This run uses the IHP SG13G2 PDK with a modified .lib file. The gates' delay, capacitance and power values were changed, so the results differ from those of the original IHP SG13G2. The other PDK files (.lef, .gds, wire RC) are unchanged.

$ cat config.mk
export PLATFORM = ihp-sg13g2
export DESIGN_NAME = mv_seq_ctrl
export DESIGN_NICKNAME = d
export VERILOG_FILES = /design/src/rtl/mv_seq_ctrl.sv
export SDC_FILE = /design/constraint.sdc
export NUM_CORES = 2
export LEC_CHECK = 0
export BUFFER_PORTS_ARGS = -buffer_cell sg13g2_buf_1
export CAP_MARGIN = 10
export CORE_MARGIN = 17
export CORE_UTILIZATION = 30
export DETAILED_ROUTE_END_ITERATION = 16
export LIB_FILES = /design/modified/sg13g2_stdcell_typ_1p20V_25C.lib
export SYNTH_ARGS = -nofsm -noshare
export SYNTH_HDL_FRONTEND = slang
export SYNTH_SLANG_ARGS = --single-unit
$ cat constraint.sdc
create_clock -name clk -period 3.4 [get_ports clk]
set_input_delay 0.68 -clock clk [delete_from_list [all_inputs] [get_ports clk]]
set_output_delay 0.68 -clock clk [all_outputs]
set_load 0.02 [all_outputs]
$ cat src/rtl/mv_seq_ctrl.sv
// mv_seq_ctrl: command sequencer for the matrix-vector systolic array.
// Loads operands, steps fetch/compute/drain, and streams results back.
module mv_seq_ctrl #(
  parameter int WORD_SIZE = 16,
  parameter int ADDR_SIZE = 13,
  parameter int PE_NUMBER = 64,
  parameter int DIM_W     = 6,
  parameter logic [ADDR_SIZE-1:0] VEC_BASE  = 13'h0000,
  parameter logic [ADDR_SIZE-1:0] MAT_BASE  = 13'h0040,
  parameter logic [ADDR_SIZE-1:0] RES_BASE  = 13'h1040,
  parameter logic [ADDR_SIZE-1:0] ZERO_ADDR = 13'h1fff
) (
  input  logic                           clk,
  input  logic                           rst_n,
  input  logic                           cmd_valid,
  input  logic [WORD_SIZE-1:0]           cmd_data,
  output logic                           w_en,
  output logic [ADDR_SIZE-1:0]           w_addr,
  output logic [WORD_SIZE-1:0]           w_data,
  output logic                           rd_en,
  output logic [ADDR_SIZE-1:0]           rd_addr,
  input  logic [WORD_SIZE-1:0]           rd_data,
  output logic [ADDR_SIZE-1:0]           vec_rd_addr,
  output logic [PE_NUMBER*ADDR_SIZE-1:0] mat_rd_addr,
  output logic                           arr_reset,
  output logic                           arr_read,
  input  logic [WORD_SIZE-1:0]           res_data,
  output logic                           resp_valid,
  output logic [WORD_SIZE-1:0]           resp_data,
  output logic                           busy,
  output logic                           done,
  output logic                           err
);

  typedef enum logic [2:0] {
    IDLE, LOAD_VEC, LOAD_MAT, FETCH,
    CAL, DRAIN, READ, DONE
  } state_t;

  localparam logic [3:0] OP_DIM = 4'd2;
  localparam logic [3:0] OP_CAL = 4'd3;
  localparam logic [3:0] OP_VEC = 4'd4;
  localparam logic [3:0] OP_MAT = 4'd5;
  localparam logic [3:0] OP_RD  = 4'd6;

  localparam logic [DIM_W:0]     DIM_ONE  = 1;
  localparam logic [ADDR_SIZE-1:0] A_ONE  = 1;
  localparam logic [ADDR_SIZE-1:0] A_TWO  = 2;

  state_t                 state;
  logic [DIM_W:0]         rows;
  logic [DIM_W:0]         cols;
  logic [ADDR_SIZE-1:0]   cnt;
  logic [ADDR_SIZE-1:0]   mat_q [PE_NUMBER];

  logic [3:0]             op;
  logic [ADDR_SIZE-1:0]   rows_a;
  logic [ADDR_SIZE-1:0]   cols_a;
  logic [ADDR_SIZE-1:0]   rows_last;
  logic [ADDR_SIZE-1:0]   cols_last;
  logic [ADDR_SIZE-1:0]   mat_last;
  logic [ADDR_SIZE-1:0]   cal_last;
  logic                   no_cmd;

  assign op        = cmd_data[WORD_SIZE-1 -: 4];
  assign rows_a    = ADDR_SIZE'(rows);
  assign cols_a    = ADDR_SIZE'(cols);
  assign rows_last = rows_a - A_ONE;
  assign cols_last = cols_a - A_ONE;
  assign mat_last  = rows_a * cols_a - A_ONE;
  assign cal_last  = rows_a + cols_a - A_TWO;

  // states in which an incoming word is a protocol error
  assign no_cmd = (state == FETCH) || (state == CAL) ||
                  (state == DRAIN) || (state == DONE) ||
                  (state == READ);

  for (genvar g = 0; g < PE_NUMBER; g++) begin : g_pe
    assign mat_rd_addr[g*ADDR_SIZE +: ADDR_SIZE] = mat_q[g];
  end

  // sequencer: state, counters and all registered outputs
  always_ff @(posedge clk or negedge rst_n) begin
    if (!rst_n) begin
      state       <= IDLE;
      rows        <= DIM_ONE;
      cols        <= DIM_ONE;
      cnt         <= '0;
      w_en        <= 1'b0;
      w_addr      <= '0;
      w_data      <= '0;
      rd_en       <= 1'b0;
      rd_addr     <= '0;
      vec_rd_addr <= ZERO_ADDR;
      arr_reset   <= 1'b1;
      arr_read    <= 1'b0;
      resp_valid  <= 1'b0;
      resp_data   <= '0;
      busy        <= 1'b0;
      done        <= 1'b0;
      err         <= 1'b0;
      for (int i = 0; i < PE_NUMBER; i++)
        mat_q[i] <= ZERO_ADDR;
    end else begin
      w_en       <= 1'b0;
      done       <= 1'b0;
      resp_valid <= 1'b0;
      if (cmd_valid && no_cmd)
        err <= 1'b1;
      case (state)
        IDLE: begin
          if (cmd_valid) begin
            unique case (1'b1)
              (op == OP_DIM): begin
                rows <= {1'b0, cmd_data[2*DIM_W-1 -: DIM_W]}
                        + DIM_ONE;
                cols <= {1'b0, cmd_data[DIM_W-1:0]} + DIM_ONE;
                err  <= 1'b0;
              end
              (op == OP_CAL): begin
                state       <= FETCH;
                busy        <= 1'b1;
                arr_reset   <= 1'b0;
                cnt         <= '0;
                vec_rd_addr <= VEC_BASE;
                for (int i = 0; i < PE_NUMBER; i++)
                  mat_q[i] <= (ADDR_SIZE'(i) < cols_a) ?
                    MAT_BASE + ADDR_SIZE'(i) * rows_a :
                    ZERO_ADDR;
              end
              (op == OP_VEC): begin
                state <= LOAD_VEC;
                busy  <= 1'b1;
                cnt   <= '0;
              end
              (op == OP_MAT): begin
                state <= LOAD_MAT;
                busy  <= 1'b1;
                cnt   <= '0;
              end
              (op == OP_RD): begin
                state   <= READ;
                busy    <= 1'b1;
                rd_en   <= 1'b1;
                rd_addr <= RES_BASE;
                cnt     <= '0;
              end
              default: ;
            endcase
          end
        end
        LOAD_VEC: begin
          if (cmd_valid) begin
            w_en   <= 1'b1;
            w_addr <= VEC_BASE + cnt;
            w_data <= cmd_data;
            cnt    <= cnt + A_ONE;
            if (cnt == rows_last) begin
              state <= IDLE;
              busy  <= 1'b0;
            end
          end
        end
        LOAD_MAT: begin
          if (cmd_valid) begin
            w_en   <= 1'b1;
            w_addr <= MAT_BASE + cnt;
            w_data <= cmd_data;
            cnt    <= cnt + A_ONE;
            if (cnt == mat_last) begin
              state <= IDLE;
              busy  <= 1'b0;
            end
          end
        end
        FETCH: begin
          if (cnt == rows_last) begin
            state       <= CAL;
            cnt         <= '0;
            vec_rd_addr <= ZERO_ADDR;
            for (int i = 0; i < PE_NUMBER; i++)
              mat_q[i] <= ZERO_ADDR;
          end else begin
            cnt         <= cnt + A_ONE;
            vec_rd_addr <= vec_rd_addr + A_ONE;
            for (int i = 0; i < PE_NUMBER; i++)
              if (ADDR_SIZE'(i) < cols_a)
                mat_q[i] <= mat_q[i] + A_ONE;
          end
        end
        CAL: begin
          if (cnt == cal_last) begin
            state    <= DRAIN;
            cnt      <= '0;
            arr_read <= 1'b1;
          end else begin
            cnt <= cnt + A_ONE;
          end
        end
        DRAIN: begin
          // extra cycle after the shift-out lets the last write land
          if (arr_read) begin
            w_en   <= 1'b1;
            w_addr <= RES_BASE + cnt;
            w_data <= res_data;
            cnt    <= cnt + A_ONE;
            if (cnt == cols_last)
              arr_read <= 1'b0;
          end else begin
            state <= DONE;
            done  <= 1'b1;
          end
        end
        DONE: begin
          state     <= IDLE;
          busy      <= 1'b0;
          arr_reset <= 1'b1;
        end
        READ: begin
          resp_valid <= rd_en;
          if (rd_en) begin
            resp_data <= rd_data;
            if (cnt == cols_last) begin
              rd_en <= 1'b0;
            end else begin
              cnt     <= cnt + A_ONE;
              rd_addr <= rd_addr + A_ONE;
            end
          end else begin
            state <= IDLE;
            busy  <= 1'b0;
          end
        end
        default: state <= IDLE;
      endcase
    end
  end

endmodule

$ cat ihp-sg13g2_excerpts/config.mk
# Excerpt of ihp-sg13g2/config.mk
# A value set with ?= is a default, which the design's own settings replace.
export DONT_USE_CELLS += \
sg13g2_lgcp_1 \
sg13g2_sighold \
sg13g2_slgcp_1 \
sg13g2_dfrbp_2
export CORE_MARGIN ?= 17.5
export PLACE_DENSITY ?= 0.65
export MIN_ROUTING_LAYER    ?= Metal2
export MAX_ROUTING_LAYER    ?= Metal5
$ cat ihp-sg13g2_excerpts/tech.lef
# Excerpt of ihp-sg13g2/lef/sg13g2_tech.lef
LAYER Metal2
  TYPE ROUTING ;
  DIRECTION VERTICAL ;
  PITCH 0.48 ;
  WIDTH 0.20 ;
END Metal2
LAYER Metal3
  TYPE ROUTING ;
  DIRECTION HORIZONTAL ;
  PITCH 0.42 ;
  WIDTH 0.20 ;
END Metal3
LAYER Metal4
  TYPE ROUTING ;
  DIRECTION VERTICAL ;
  PITCH 0.48 ;
  WIDTH 0.20 ;
END Metal4
LAYER Metal5
  TYPE ROUTING ;
  DIRECTION HORIZONTAL ;
  PITCH 0.42 ;
  WIDTH 0.20 ;
END Metal5
# Excerpt of ihp-sg13g2/lef/sg13g2_stdcell.lef
SITE CoreSite
  CLASS CORE ;
  SIZE 0.48 BY 3.78 ;
END CoreSite
$ cat ihp-sg13g2_excerpts/setRC.tcl
# Excerpt of ihp-sg13g2/setRC.tcl
# kohm/um and pF/um, for estimates until the routed wires are extracted.
set_layer_rc -layer Metal2 -resistance 2.53519E-03 -capacitance 1.69121E-04
set_layer_rc -layer Metal3 -resistance 1.54329E-03 -capacitance 1.82832E-04
set_layer_rc -layer Metal4 -resistance 6.31424E-04 -capacitance 1.66454E-04
set_layer_rc -layer Metal5 -resistance 6.84051E-04 -capacitance 8.57431E-05
set_wire_rc -signal -resistance 2.07259E-03 -capacitance 1.73072E-04
set_wire_rc -clock -resistance 2.48603E-03 -capacitance 1.44812E-04
$ cat ihp-sg13g2_excerpts/modified/cells.lib
/* Modified .lib (not the original IHP SG13G2 values) */
/* An excerpt, not the whole library; the values are the modified ones that the flow read. It holds,
   for a selection of cell families, the type with the most instances after synthesis. Some cells of
   the worst setup path after synthesis are included. Delay tables are given for some arcs of that
   path, cut to the rows and columns near its slews and loads. Where several tables fit an arc's
   edges, the slowest sets its delay; tables that set no delay on this path are left out. Further
   tables are examples, with their first few index points only. Other cells, attributes and tables
   are omitted. */
/* /design/modified/sg13g2_stdcell_typ_1p20V_25C.lib (modified) */
library (sg13g2_stdcell_typ_1p20V_25C) {
  delay_model : table_lookup;
  capacitive_load_unit (1,pf);
  leakage_power_unit : "1pW";
  time_unit : "1ns";
  voltage_unit : "1V";
  nom_voltage : 1.2;
  power_lut_template (POWER_7x7ds1) {
    variable_1 : input_transition_time;
    variable_2 : total_output_net_capacitance;
  }
  lu_table_template (TIMING_DELAY_7x7ds1) {
    variable_1 : input_net_transition;
    variable_2 : total_output_net_capacitance;
  }
  power_lut_template (passive_POWER_7x1ds1) {
    variable_1 : input_transition_time;
  }
  cell (sg13g2_a21oi_1) {
    area : 9.072;
    cell_leakage_power : 104.174;
    pin (Y) {
      direction : "output";
      function : "!((A1*A2)+B1)";
      timing () {
        related_pin : "A2";
        timing_sense : negative_unate;
        timing_type : combinational;
        cell_rise (TIMING_DELAY_7x7ds1) {
          index_1 ("0.0186, 0.0966, 0.174");
          index_2 ("0.001, 0.0234");
          values ( \
            "0.0406597, 0.137974", \
            "0.0615121, 0.162531", \
            "0.0741006, 0.183132" \
          );
        }
      }
    }
    pin (A1) {
      direction : "input";
      capacitance : 0.00358656;
    }
    pin (A2) {
      direction : "input";
      capacitance : 0.00362889;
    }
    pin (B1) {
      direction : "input";
      capacitance : 0.00342517;
    }
  }
  cell (sg13g2_and2_1) {
    area : 9.072;
    cell_leakage_power : 136.234;
    pin (X) {
      direction : "output";
      function : "(A*B)";
      timing () {
        related_pin : "B";
        timing_sense : positive_unate;
        timing_type : combinational;
        cell_rise (TIMING_DELAY_7x7ds1) {
          index_1 ("0.0186, 0.0966");
          index_2 ("0.001, 0.0234, 0.039");
          values ( \
            "0.0758249, 0.149486, 0.196128", \
            "0.108907, 0.183413, 0.230114" \
          );
        }
      }
    }
    pin (A) {
      direction : "input";
      capacitance : 0.00254256;
    }
    pin (B) {
      direction : "input";
      capacitance : 0.00253612;
    }
  }
  cell (sg13g2_buf_1) {
    area : 7.2576;
    cell_leakage_power : 174.301;
    pin (X) {
      direction : "output";
      function : "A";
    }
    pin (A) {
      direction : "input";
      capacitance : 0.00258026;
    }
  }
  cell (sg13g2_buf_4) {
    area : 14.5152;
    pin (X) {
      direction : "output";
      function : "A";
      timing () {
        related_pin : "A";
        timing_sense : positive_unate;
        timing_type : combinational;
        cell_rise (TIMING_DELAY_7x7ds1) {
          index_1 ("0.0186, 0.0966");
          index_2 ("0.001, 0.0936");
          values ( \
            "0.0793662, 0.164049", \
            "0.126069, 0.212076" \
          );
        }
      }
    }
    pin (A) {
      direction : "input";
      capacitance : 0.00422045;
    }
  }
  cell (sg13g2_dfrbpq_1) {
    area : 48.9888;
    cell_leakage_power : 673.881;
    pin (Q) {
      direction : "output";
      function : "IQ";
      timing () {
        related_pin : "CLK";
        timing_sense : non_unate;
        timing_type : rising_edge;
        cell_rise (TIMING_DELAY_7x7ds1) {
          index_1 ("0.0186, 0.0966, 0.174");
          index_2 ("0.001, 0.0234");
          values ( \
            "0.12505, 0.177245", \
            "0.155106, 0.207762", \
            "0.175642, 0.2282" \
          );
        }
      }
    }
    pin (CLK) {
      direction : "input";
      capacitance : 0.00315744;
      internal_power () {
        rise_power (passive_POWER_7x1ds1) {
          index_1 ("0.0186, 0.0966");
          values ( \
            "0.00916884, 0.00884821" \
          );
        }
      }
    }
    pin (D) {
      direction : "input";
      capacitance : 0.00161837;
    }
    pin (RESET_B) {
      direction : "input";
      capacitance : 0.00579879;
    }
    ff (IQ,IQN) {
      clear : "RESET_B'";
      clocked_on : "CLK";
      next_state : "D";
    }
  }
  cell (sg13g2_inv_1) {
    area : 5.4432;
    cell_leakage_power : 79.384;
    pin (Y) {
      direction : "output";
      function : "!(A)";
      timing () {
        related_pin : "A";
        timing_sense : negative_unate;
        timing_type : combinational;
        cell_fall (TIMING_DELAY_7x7ds1) {
          index_1 ("0.0186, 0.0966");
          index_2 ("0.001, 0.0234");
          values ( \
            "0.0254513, 0.0923497", \
            "0.0507958, 0.150848" \
          );
        }
      }
    }
    pin (A) {
      direction : "input";
      capacitance : 0.00338359;
    }
  }
  cell (sg13g2_mux2_1) {
    area : 18.144;
    cell_leakage_power : 285.753;
    pin (X) {
      direction : "output";
      function : "(!S*A0)+(S*A1)";
      timing () {
        related_pin : "A0";
        timing_sense : positive_unate;
        timing_type : combinational;
        cell_rise (TIMING_DELAY_7x7ds1) {
          index_1 ("0.0186, 0.0966, 0.174");
          index_2 ("0.001, 0.0234, 0.039");
          values ( \
            "0.0785401, 0.148746, 0.192875", \
            "0.113845, 0.184382, 0.228606", \
            "0.13787, 0.209294, 0.253661" \
          );
        }
      }
    }
    pin (A0) {
      direction : "input";
      capacitance : 0.00367033;
    }
    pin (A1) {
      direction : "input";
      capacitance : 0.00380769;
    }
    pin (S) {
      direction : "input";
      capacitance : 0.00666641;
    }
  }
  cell (sg13g2_nand2_1) {
    area : 7.2576;
    cell_leakage_power : 79.6207;
    pin (Y) {
      direction : "output";
      function : "!(A*B)";
    }
    pin (A) {
      direction : "input";
      capacitance : 0.00334768;
    }
    pin (B) {
      direction : "input";
      capacitance : 0.00345462;
    }
  }
  cell (sg13g2_nand2b_1) {
    area : 9.072;
    pin (Y) {
      direction : "output";
      function : "!(!A_N*B)";
      timing () {
        related_pin : "B";
        timing_sense : negative_unate;
        timing_type : combinational;
        cell_rise (TIMING_DELAY_7x7ds1) {
          index_1 ("0.0186, 0.0966");
          index_2 ("0.001, 0.0234");
          values ( \
            "0.0251104, 0.0868677", \
            "0.0502456, 0.128475" \
          );
        }
      }
    }
    pin (A_N) {
      direction : "input";
      capacitance : 0.00260093;
    }
    pin (B) {
      direction : "input";
      capacitance : 0.00350943;
    }
  }
  cell (sg13g2_nor2_1) {
    area : 7.2576;
    cell_leakage_power : 137.653;
    pin (Y) {
      direction : "output";
      function : "!(A+B)";
      timing () {
        related_pin : "B";
        timing_sense : negative_unate;
        timing_type : combinational;
        cell_rise (TIMING_DELAY_7x7ds1) {
          index_1 ("0.0966, 0.174");
          index_2 ("0.001, 0.0234");
          values ( \
            "0.0443219, 0.154423", \
            "0.0537124, 0.179701" \
          );
        }
      }
      internal_power () {
        related_pin : "B";
        rise_power (POWER_7x7ds1) {
          index_1 ("0.0186, 0.0966");
          index_2 ("0.001, 0.0234");
          values ( \
            "0.00184645, 0.0021918", \
            "0.00177749, 0.00198243" \
          );
        }
      }
    }
    pin (A) {
      direction : "input";
      capacitance : 0.00443939;
    }
    pin (B) {
      direction : "input";
      capacitance : 0.00426183;
    }
  }
  cell (sg13g2_o21ai_1) {
    area : 9.072;
    cell_leakage_power : 193.759;
    pin (Y) {
      direction : "output";
      function : "!((A1+A2)*B1)";
      timing () {
        related_pin : "A1";
        timing_sense : negative_unate;
        timing_type : combinational;
        cell_rise (TIMING_DELAY_7x7ds1) {
          index_1 ("0.0186, 0.0966, 0.174");
          index_2 ("0.001, 0.0234");
          values ( \
            "0.070852, 0.237045", \
            "0.101069, 0.271394", \
            "0.120717, 0.300791" \
          );
        }
      }
      internal_power () {
        related_pin : "B1";
        rise_power (POWER_7x7ds1) {
          index_1 ("0.0186, 0.0966, 0.174");
          index_2 ("0.001, 0.0234, 0.039");
          values ( \
            "0.000880331, 0.00114729, 0.00114333", \
            "0.000800608, 0.0010246, 0.00104486", \
            "0.000877684, 0.000949406, 0.00102029" \
          );
        }
      }
    }
    pin (A1) {
      direction : "input";
      capacitance : 0.00441673;
    }
    pin (A2) {
      direction : "input";
      capacitance : 0.00437619;
    }
    pin (B1) {
      direction : "input";
      capacitance : 0.00420462;
    }
  }
  cell (sg13g2_or2_1) {
    area : 9.072;
    cell_leakage_power : 104.554;
    pin (X) {
      direction : "output";
      function : "(A+B)";
    }
    pin (A) {
      direction : "input";
      capacitance : 0.00278969;
    }
    pin (B) {
      direction : "input";
      capacitance : 0.00259575;
    }
  }
  cell (sg13g2_or4_1) {
    area : 14.5152;
    pin (X) {
      direction : "output";
      function : "(A+B+C+D)";
      timing () {
        related_pin : "A";
        timing_sense : positive_unate;
        timing_type : combinational;
        cell_fall (TIMING_DELAY_7x7ds1) {
          index_1 ("0.0186, 0.0966");
          index_2 ("0.001, 0.0234");
          values ( \
            "0.197504, 0.28969", \
            "0.225261, 0.317423" \
          );
        }
      }
    }
    pin (A) {
      direction : "input";
      capacitance : 0.00292427;
    }
    pin (B) {
      direction : "input";
      capacitance : 0.00282178;
    }
    pin (C) {
      direction : "input";
      capacitance : 0.00278476;
    }
    pin (D) {
      direction : "input";
      capacitance : 0.00269199;
    }
  }
  cell (sg13g2_xnor2_1) {
    area : 14.5152;
    cell_leakage_power : 175.29;
    pin (Y) {
      direction : "output";
      function : "!(A^B)";
    }
    pin (A) {
      direction : "input";
      capacitance : 0.00618397;
    }
    pin (B) {
      direction : "input";
      capacitance : 0.00559714;
    }
  }
  cell (sg13g2_xor2_1) {
    area : 14.5152;
    pin (X) {
      direction : "output";
      function : "(A^B)";
      timing () {
        related_pin : "B";
        timing_sense : positive_unate;
        timing_type : combinational;
        when : "!A";
        cell_fall (TIMING_DELAY_7x7ds1) {
          index_1 ("0.0966, 0.174, 0.3294");
          index_2 ("0.001, 0.0234");
          values ( \
            "0.0964731, 0.150099", \
            "0.114752, 0.169728", \
            "0.140668, 0.198326" \
          );
        }
      }
    }
    pin (A) {
      direction : "input";
      capacitance : 0.0063198;
    }
    pin (B) {
      direction : "input";
      capacitance : 0.00564917;
    }
  }
}
# results with the modified .lib
After elaboration in Yosys (flattened, before gate mapping)
Index checks and enable logic that the tools add are counted.
Storage, ports and cells
  output and inout port bits: 911
  register bits: 941
  logic and storage cells: 728
  input bits: 51
Operators by class
  equal/unequal tests: 97
  $lt $le $gt $ge: 64
  muxes and demuxes: 197
  add/subtract/negate cells: 139
  multiply operators: 58
  reductions and logical operators: 92
Operator list (count)
  832-bit 2-to-1 mux: 3
  13-bit 2-to-1 mux: 146
  832-bit case mux with 2 select lines: 1
  13-bit by 1-bit adder with 13-bit output (second input constant): 67
  7-bit by 13-bit adder with 13-bit output (first input constant): 32
  4-bit AND reduction: 65
  6-bit by 7-bit less-than comparator with 1-bit output (first input constant): 32
  7-bit by 12-bit adder with 13-bit output (first input constant): 16
  6-bit by 7-bit multiplier with 13-bit output (first input constant): 16
  5-bit by 7-bit multiplier with 12-bit output (first input constant): 16
  3-bit by 1-bit inequality test with 1-bit output (second input constant): 64
  4-bit by 7-bit multiplier with 11-bit output (first input constant): 12
  5-bit by 7-bit less-than comparator with 1-bit output (first input constant): 16
  7-bit by 11-bit adder with 12-bit output (first input constant): 8
  3-bit by 7-bit multiplier with 10-bit output (first input constant): 8
  13-bit case mux with 6 select lines: 1
  4-bit by 7-bit less-than comparator with 1-bit output (first input constant): 8
  13-bit == test: 4
  13-bit case mux with 2 select lines: 2
  2-bit by 7-bit multiplier with 9-bit output (first input constant): 5
  7-bit by 10-bit adder with 11-bit output (first input constant): 4
  13-bit case mux with 3 select lines: 1
  16-bit 2-to-1 mux: 2
  16-bit case mux with 2 select lines: 1
  other kinds (42): 117

Logic depth before layout (Yosys ltp)
  word-level depth: 10
  mapped depth: 23
  depth with buffers taken out: 15

Least setup slack after synthesis
No wires, ideal clock.
  path kind: input to register
  start point: input port cmd_data[14]
  end point: register rd_addr[12]
  setup time: 0.094 ns
  path slack: 0.571 ns
  arrival time: 2.735 ns
  stages: 18
  buffers on the path: 5
  required time: 3.306 ns
  path through: buf_1 inv_1 or4_1 buf_1 nand3b_1 a21oi_1 and2_1 buf_1 nand3_1 nor2_1 and4_1 and2_1 buf_2 and3_1 buf_4 nand4_1 xor2_1 nand2b_1
Between the ends
  word-level cells in the longest chain between the ends: 3
Ends and longest elaborated chain
  start, declared: line 16  | input logic [WORD_SIZE-1:0] cmd_data,
  4-bit by 3-bit == test with 1-bit output: line 141  | (op == OP_RD): begin
  2-bit inequality test (no source line)
  5-bit AND reduction (no source line)
  end signal, assigned: line 227  | rd_addr <= rd_addr + A_ONE;
  end, declared: line 21  | output logic [ADDR_SIZE-1:0] rd_addr,
Every way passes these cells.
A chain may end at the register's enable or synchronous reset.

Final worst setup path
  start point: register rows[2]
  end point: register mat_q, in the netlist mat_rd_addr[674]
Between the ends
  word-level cells in the longest chain between the ends: 6
  elaborated cells between the ends (all ways): 11
  classes of those cells: 2 x add/sub; 1 x mul; 2 x eq/ne; 5 x mux; 1 x reduce/logical
Ends and longest elaborated chain
  start, declared: line 51  | logic [DIM_W:0] rows;
  start signal, assigned: line 115  | rows <= {1'b0, cmd_data[2*DIM_W-1 -: DIM_W]}
  6-bit by 7-bit multiplier with 13-bit output: line 128  | MAT_BASE + ADDR_SIZE'(i) * rows_a :
  7-bit by 13-bit adder with 13-bit output: line 128
  13-bit 2-to-1 mux: line 127  | mat_q[i] <= (ADDR_SIZE'(i) < cols_a) ?
  832-bit 2-to-1 mux: line 113  | unique case (1'b1)
  832-bit 2-to-1 mux: line 112  | if (cmd_valid) begin
  832-bit case mux with 2 select lines: line 110  | case (state)
  end signal, assigned by index: line 127
  end signal, assigned by index: line 188  | mat_q[i] <= mat_q[i] + A_ONE;
  end, declared: line 54  | logic [ADDR_SIZE-1:0] mat_q [PE_NUMBER];
Parallel ways exist; a longest one is shown, timed or not. The select of a mux whose other input is x is not followed.

The excerpt's cells in the synthesized netlist
Cells by type
  o21ai_1: count 2305, total area 20911.0 µm²
  nor2_1: count 1355, total area 9834.0 µm²
  inv_1: count 1069, total area 5818.8 µm²
  dfrbpq_1: count 941, total area 46098.5 µm²
  a21oi_1: count 919, total area 8337.2 µm²
  buf_1: count 916, total area 6648.0 µm²
  nand2_1: count 861, total area 6248.8 µm²
  xnor2_1: count 475, total area 6894.7 µm²
  and2_1: count 384, total area 3483.6 µm²
  buf_4: count 195, total area 2830.5 µm²
  nand2b_1: count 158, total area 1433.4 µm²
  xor2_1: count 124, total area 1799.9 µm²
  or2_1: count 107, total area 970.7 µm²
  mux2_1: count 66, total area 1197.5 µm²
  or4_1: count 5, total area 72.6 µm²
  types not in the excerpt (26): count 2466, total area 27161.6 µm²
  total: count 12346, total area 149740.7 µm²

Worst setup path after synthesis, arc by arc
No wires, ideal clock.
Launch
  path kind: input to register
  arrival at the input port: 0.6800 ns
Arc by arc
  buf_1: pins A to X, edges rise to rise, input transition 0.0000 ns, output load 0.0149 pF, arc delay 0.0923 ns
  inv_1: pins A to Y, edges rise to fall, input transition 0.0780 ns, output load 0.0135 pF, arc delay 0.0960 ns
  or4_1: pins A to X, edges fall to fall, input transition 0.0732 ns, output load 0.0026 pF, arc delay 0.2233 ns
  buf_1: pins A to X, edges fall to fall, input transition 0.0435 ns, output load 0.0108 pF, arc delay 0.0982 ns
  nand3b_1: pins A_N to Y, edges fall to fall, input transition 0.0489 ns, output load 0.0036 pF, arc delay 0.1001 ns
  a21oi_1: pins A2 to Y, edges fall to rise, input transition 0.0741 ns, output load 0.0108 pF, arc delay 0.0992 ns
  and2_1: pins B to X, edges rise to rise, input transition 0.0903 ns, output load 0.0026 pF, arc delay 0.1116 ns
  buf_1: pins A to X, edges rise to rise, input transition 0.0312 ns, output load 0.0108 pF, arc delay 0.0938 ns
  nand3_1: pins C to Y, edges rise to fall, input transition 0.0604 ns, output load 0.0097 pF, arc delay 0.1198 ns
  nor2_1: pins B to Y, edges fall to rise, input transition 0.1061 ns, output load 0.0154 pF, arc delay 0.1173 ns
  and4_1: pins D to X, edges rise to rise, input transition 0.1152 ns, output load 0.0082 pF, arc delay 0.2134 ns
  and2_1: pins B to X, edges rise to rise, input transition 0.0637 ns, output load 0.0030 pF, arc delay 0.1017 ns
  buf_2: pins A to X, edges rise to rise, input transition 0.0312 ns, output load 0.0118 pF, arc delay 0.0881 ns
  and3_1: pins C to X, edges rise to rise, input transition 0.0407 ns, output load 0.0044 pF, arc delay 0.1313 ns
  buf_4: pins A to X, edges rise to rise, input transition 0.0422 ns, output load 0.0164 pF, arc delay 0.1076 ns
  nand4_1: pins D to Y, edges rise to fall, input transition 0.0389 ns, output load 0.0056 pF, arc delay 0.1210 ns
  xor2_1: pins B to X, edges fall to fall, input transition 0.1031 ns, output load 0.0034 pF, arc delay 0.1037 ns
  nand2b_1: pins B to Y, edges fall to rise, input transition 0.0478 ns, output load 0.0016 pF, arc delay 0.0364 ns
End of the path
  arrival time: 2.7350 ns
  required time: 3.3059 ns
  path slack: 0.5709 ns

# results with the modified .lib
==> results.md <==
* Post-route ant nets at 0
* Detailed Route WL at 698.5 mm
* Drt drc at 0
* Final slew viol count at 0
* Most used flip-flop cell after synthesis: dfrbpq_1
* Max-fanout violation count at 2
* Mux contribution to synthesized area at 0.008385
* Post-DP Area at 163500 sq um
* Worst Tran Pin Value at 0.9866 ns
* Seq cells post-synth at 941
* Main combinational cell family by area after synthesis: compound AO/OA/AOI/OAI gates
* Mapped Area at 149800 sq um
* Worst clock skew at 0.01626 ns
* Share of cells above drive strength 1 at 0.06419
* Hold_ws at 0.2354 ns
* Placer Congestion at 0.8821
* Leakage at 37.72 uW
* Initial antenna violation count at 6
* Xor/xnor share of the synthesized area at 0.05806
* 1st-iter DRT viols at 16460
* Complex-gate fraction of the synthesized area at 0.2825
* Core Rows at 186
* Net Switching at 42670 uW
* Num CTS Buffers at 168
* DR vias at 108300
* RSZ-0062 raised after global routing: yes
* Worst EP arrival at 3.82 ns
* Worst R2R Start: rows[2]$_DFFE_PN0P_
* Die Wd at 740.6 um
* P_int at 31680 uW
* Logic pwr share at 0.613
* Area Growth Syn to Fin at 14.83%
* Slowest stage delay, CP at 0.48 ns
* Syn Area/Cell at 12.13 sq um
* Peak supply drop at 0.01528 V
* Initial core utilization at 0.3017
* Port Buffer Count at 961
* Core box area at 496400 sq um
* Clock share of power at 0.125
* Critical Path RT at 3.83 ns
* Hold Path Class: register to register
* Final worst slack at 0.002395 ns
* HPWL after DPL at 591.7 mm
* TNS Setup at 0 ns
* Vias in the first global route at 96990
* Cell area after layout at 172000 sq um
* Clk sinks at 941
* Synth warnings at 1
* Clock tree buffer depth at 4
* Switching share of power at 0.5737
* Status: finished, violations left
* Largest net degree at the start of global routing at 17
* Final hold violation count at 0
* Util after Layout at 0.3464
* Minimum clock period at 3.398 ns
* Crit path max fanout at 8
* First-pass GRT wire length at 915.1 mm
* Post-Syn Nets at 12400
* Crit-path slowest cell: and2_1
* Max Cap Viol at 0
* Hold Crit Start: mat_rd_addr[10]$_DFFE_PN1P_
* Post-synthesis simple-gate area fraction at 0.1959
* H-tree levels at 5
* CP delay by family, top: buffers and inverters
* Fraction of the cycle the final worst path needs at 0.9993
* Latest clock arrival within the worst-skew pair at 0.53 ns
* CTS Root Cell: buf_16
* Filler Cell Count at 33330
* TritonCTS clock tree: done
* Slew Limit Headroom at 0.6065
* # setup viols final at 0
* Pre-antenna DRT Iters at 9
* Syn Inst Count at 12350
* Gr usage total at 0.1550
* Pwr per Cell Area at 432.5 nW/um^2
* Sequential power share at 0.262
* Die area at 548400 sq um
* WL/cell at 48.27 um
* F_max at 0.2943 GHz
* Synth cell types at 41
* Placement Setup Slack at -0.1773 ns
* CP startpoint kind: register
* GRT Residual Overflow at 0
* Top Ports at 962
* Worst setup EP type: register
* CP Class: register to register
* Sequential area share after synthesis at 0.3079
* Die height at 740.6 um
* Final Net Count at 14500
* Vias per inst at 7.481
* Failing checks: fanout limit
* Buf/Inv on CP at 5
* Crit path cell chain: buf_2 > buf_1 > and2_1 > buf_1 > nand2_1 > nand2_1 > a221oi_1 > o21ai_1 > a21oi_1 > a21oi_1 > xnor2_1 > nand3_1 > buf_4 > xor2_1 > buf_4 > a221oi_1 > o21ai_1
* CTS clk-pin slew, worst paths at 0.03 ns
* CP startpoint: rows[2]$_DFFE_PN0P_
* Well tap count at 0
timing repair:
| item | in CTS | in global routing |
|---|---|---|
| hold buffers | 0 | 0 |
| pin swaps | 2 | 16 |
| setup buffers | 3 | 20 |
| endpoints found under the setup margin | 18 | 168 |
| endpoints found under the hold margin | 0 | 0 |
| gates resized for setup | 1 | 25 |
worst paths after layout:
| path | cells after the start | slack [ns] | end |
|---|---|---|---|
| min in group asynchronous | 1 | 0.88 | cols[4]$_DFFE_PN0P_ |
| max reg2reg | 17 | 0.002 | mat_rd_addr[674]$_DFFE_PN1P_ |
| max | 17 | 0.002 | mat_rd_addr[674]$_DFFE_PN1P_ |
| max in group asynchronous | 4 | 1.55 | mat_rd_addr[269]$_DFFE_PN1P_ |
| min reg2reg | 2 | 0.24 | mat_rd_addr[10]$_DFFE_PN1P_ |
| min | 2 | 0.24 | mat_rd_addr[10]$_DFFE_PN1P_ |
metal layers:
metal	track usage	routed length [um]	vias up	part of all wire
Metal4	0.06930	129100	2492	0.18
Metal3	0.2406	287400	9980	0.41
Metal5	0.01345	30680	-	0.044
Metal2	0.3070	251300	49650	0.36
Metal1	-	-	46150	-
registers in the layout (all words and copies together), names as in the netlist, 3 cells and up:
signal and count:
vec_rd_addr 13, w_addr 13, cnt 13, resp_data 16, rd_addr 13, mat_rd_addr 832
rows 7, state 3, w_data 16, cols 7
per-stage QoR:
step,total power (uW),cells
global placement,62770,14250
global route,77530,14470
floorplan,45470,12350
finish,74390,14470
CTS,72440,14440
detailed placement,63100,14250
worst min-delay path: stages, from the launching register on:
cell and delay (ns):
dfrbpq_1 0.15, a21oi_1 0.04, a21oi_1 0.02
cell families (layout without fill, tap and decap cells):
family | count (synthesis) | after routing
AOI/OAI and AO/OA | 4345 | 4345
xor gates and xnor gates | 599 | 599
buffers and inverters | 2778 | 4890
DFF | 941 | 941
muxes | 68 | 68
other | 0 | 14
and+or+nand+nor | 3615 | 3615
power by group through the flow:
stage / clock network [uW] / logic [uW] / registers (uW)
CTS: 9200 / 43800 / 19400
global route: 9660 / 48100 / 19800
detailed placement: 0 / 43600 / 19500
finish: 9310 / 45600 / 19500
floorplan: 0 / 26800 / 18700
global placement: 0 / 43300 / 19500
synthesized netlist by cell type (290+ instances only):
master    count  area [sq um]
buf_1       916          6648
xnor2_1     475          6895
dfrbpq_1    941         46100
and2_1      384          3484
inv_1      1069          5819
buf_2       503          4563
nor2_1     1355          9834
a21oi_1     919          8337
nor3_1      290          2631
a22oi_1     814          8831
nand2_1     861          6249
o21ai_1    2305         20910
area by class of cell:
| type | instances | area (sq um) | area share |
|---|---|---|---|
| Inverter | 1076 | 5877 | 0.03417 |
| Antenna cell | 14 | 76.20 | 0.0004431 |
| Multi-Input combinational cell | 8627 | 81630 | 0.4746 |
| Clock buffer | 177 | 8029 | 0.04668 |
| Sequential cell | 941 | 46100 | 0.2680 |
| Clock inverter | 5 | 38.10 | 0.0002215 |
| Timing Repair Buffer | 3632 | 30230 | 0.1758 |
cell usage in the layout, fill, tap and decap left out, types with 2 or more instances in the layout:
cell       netlist  routed
and3_1          53      53
a21oi_1        919     918
inv_1         1069    1070
dfrbpq_1       941     940
or2_1          107     107
nand2_1        861     859
and4_1           4       4
nor4_2           3       3
or4_1            5       5
nand2_2          1       3
nor4_1          22      22
and2_1         384     384
inv_4            2       3
or3_1           20      20
antennanp        0      14
xnor2_1        475     475
nand2b_1       158     158
nand3b_1        20      20
a221oi_1       175     175
nor2b_2          3       5
a21oi_2          1       2
nor2_1        1355    1355
nor3_2           2       2
nand4_1         30      30
inv_2            5       8
a21o_1         131     131
buf_1          916    2915
nand3_1        186     186
nor2b_1        105     103
buf_4          195     154
o21ai_1       2305    2305
mux2_1          66      66
nor2_2           5       5
a22oi_1        814     814
xor2_1         124     124
nor3_1         290     290
buf_16           3     178
buf_2          503     445
buf_8           85     117
Power figures use the tool's default switching activity.
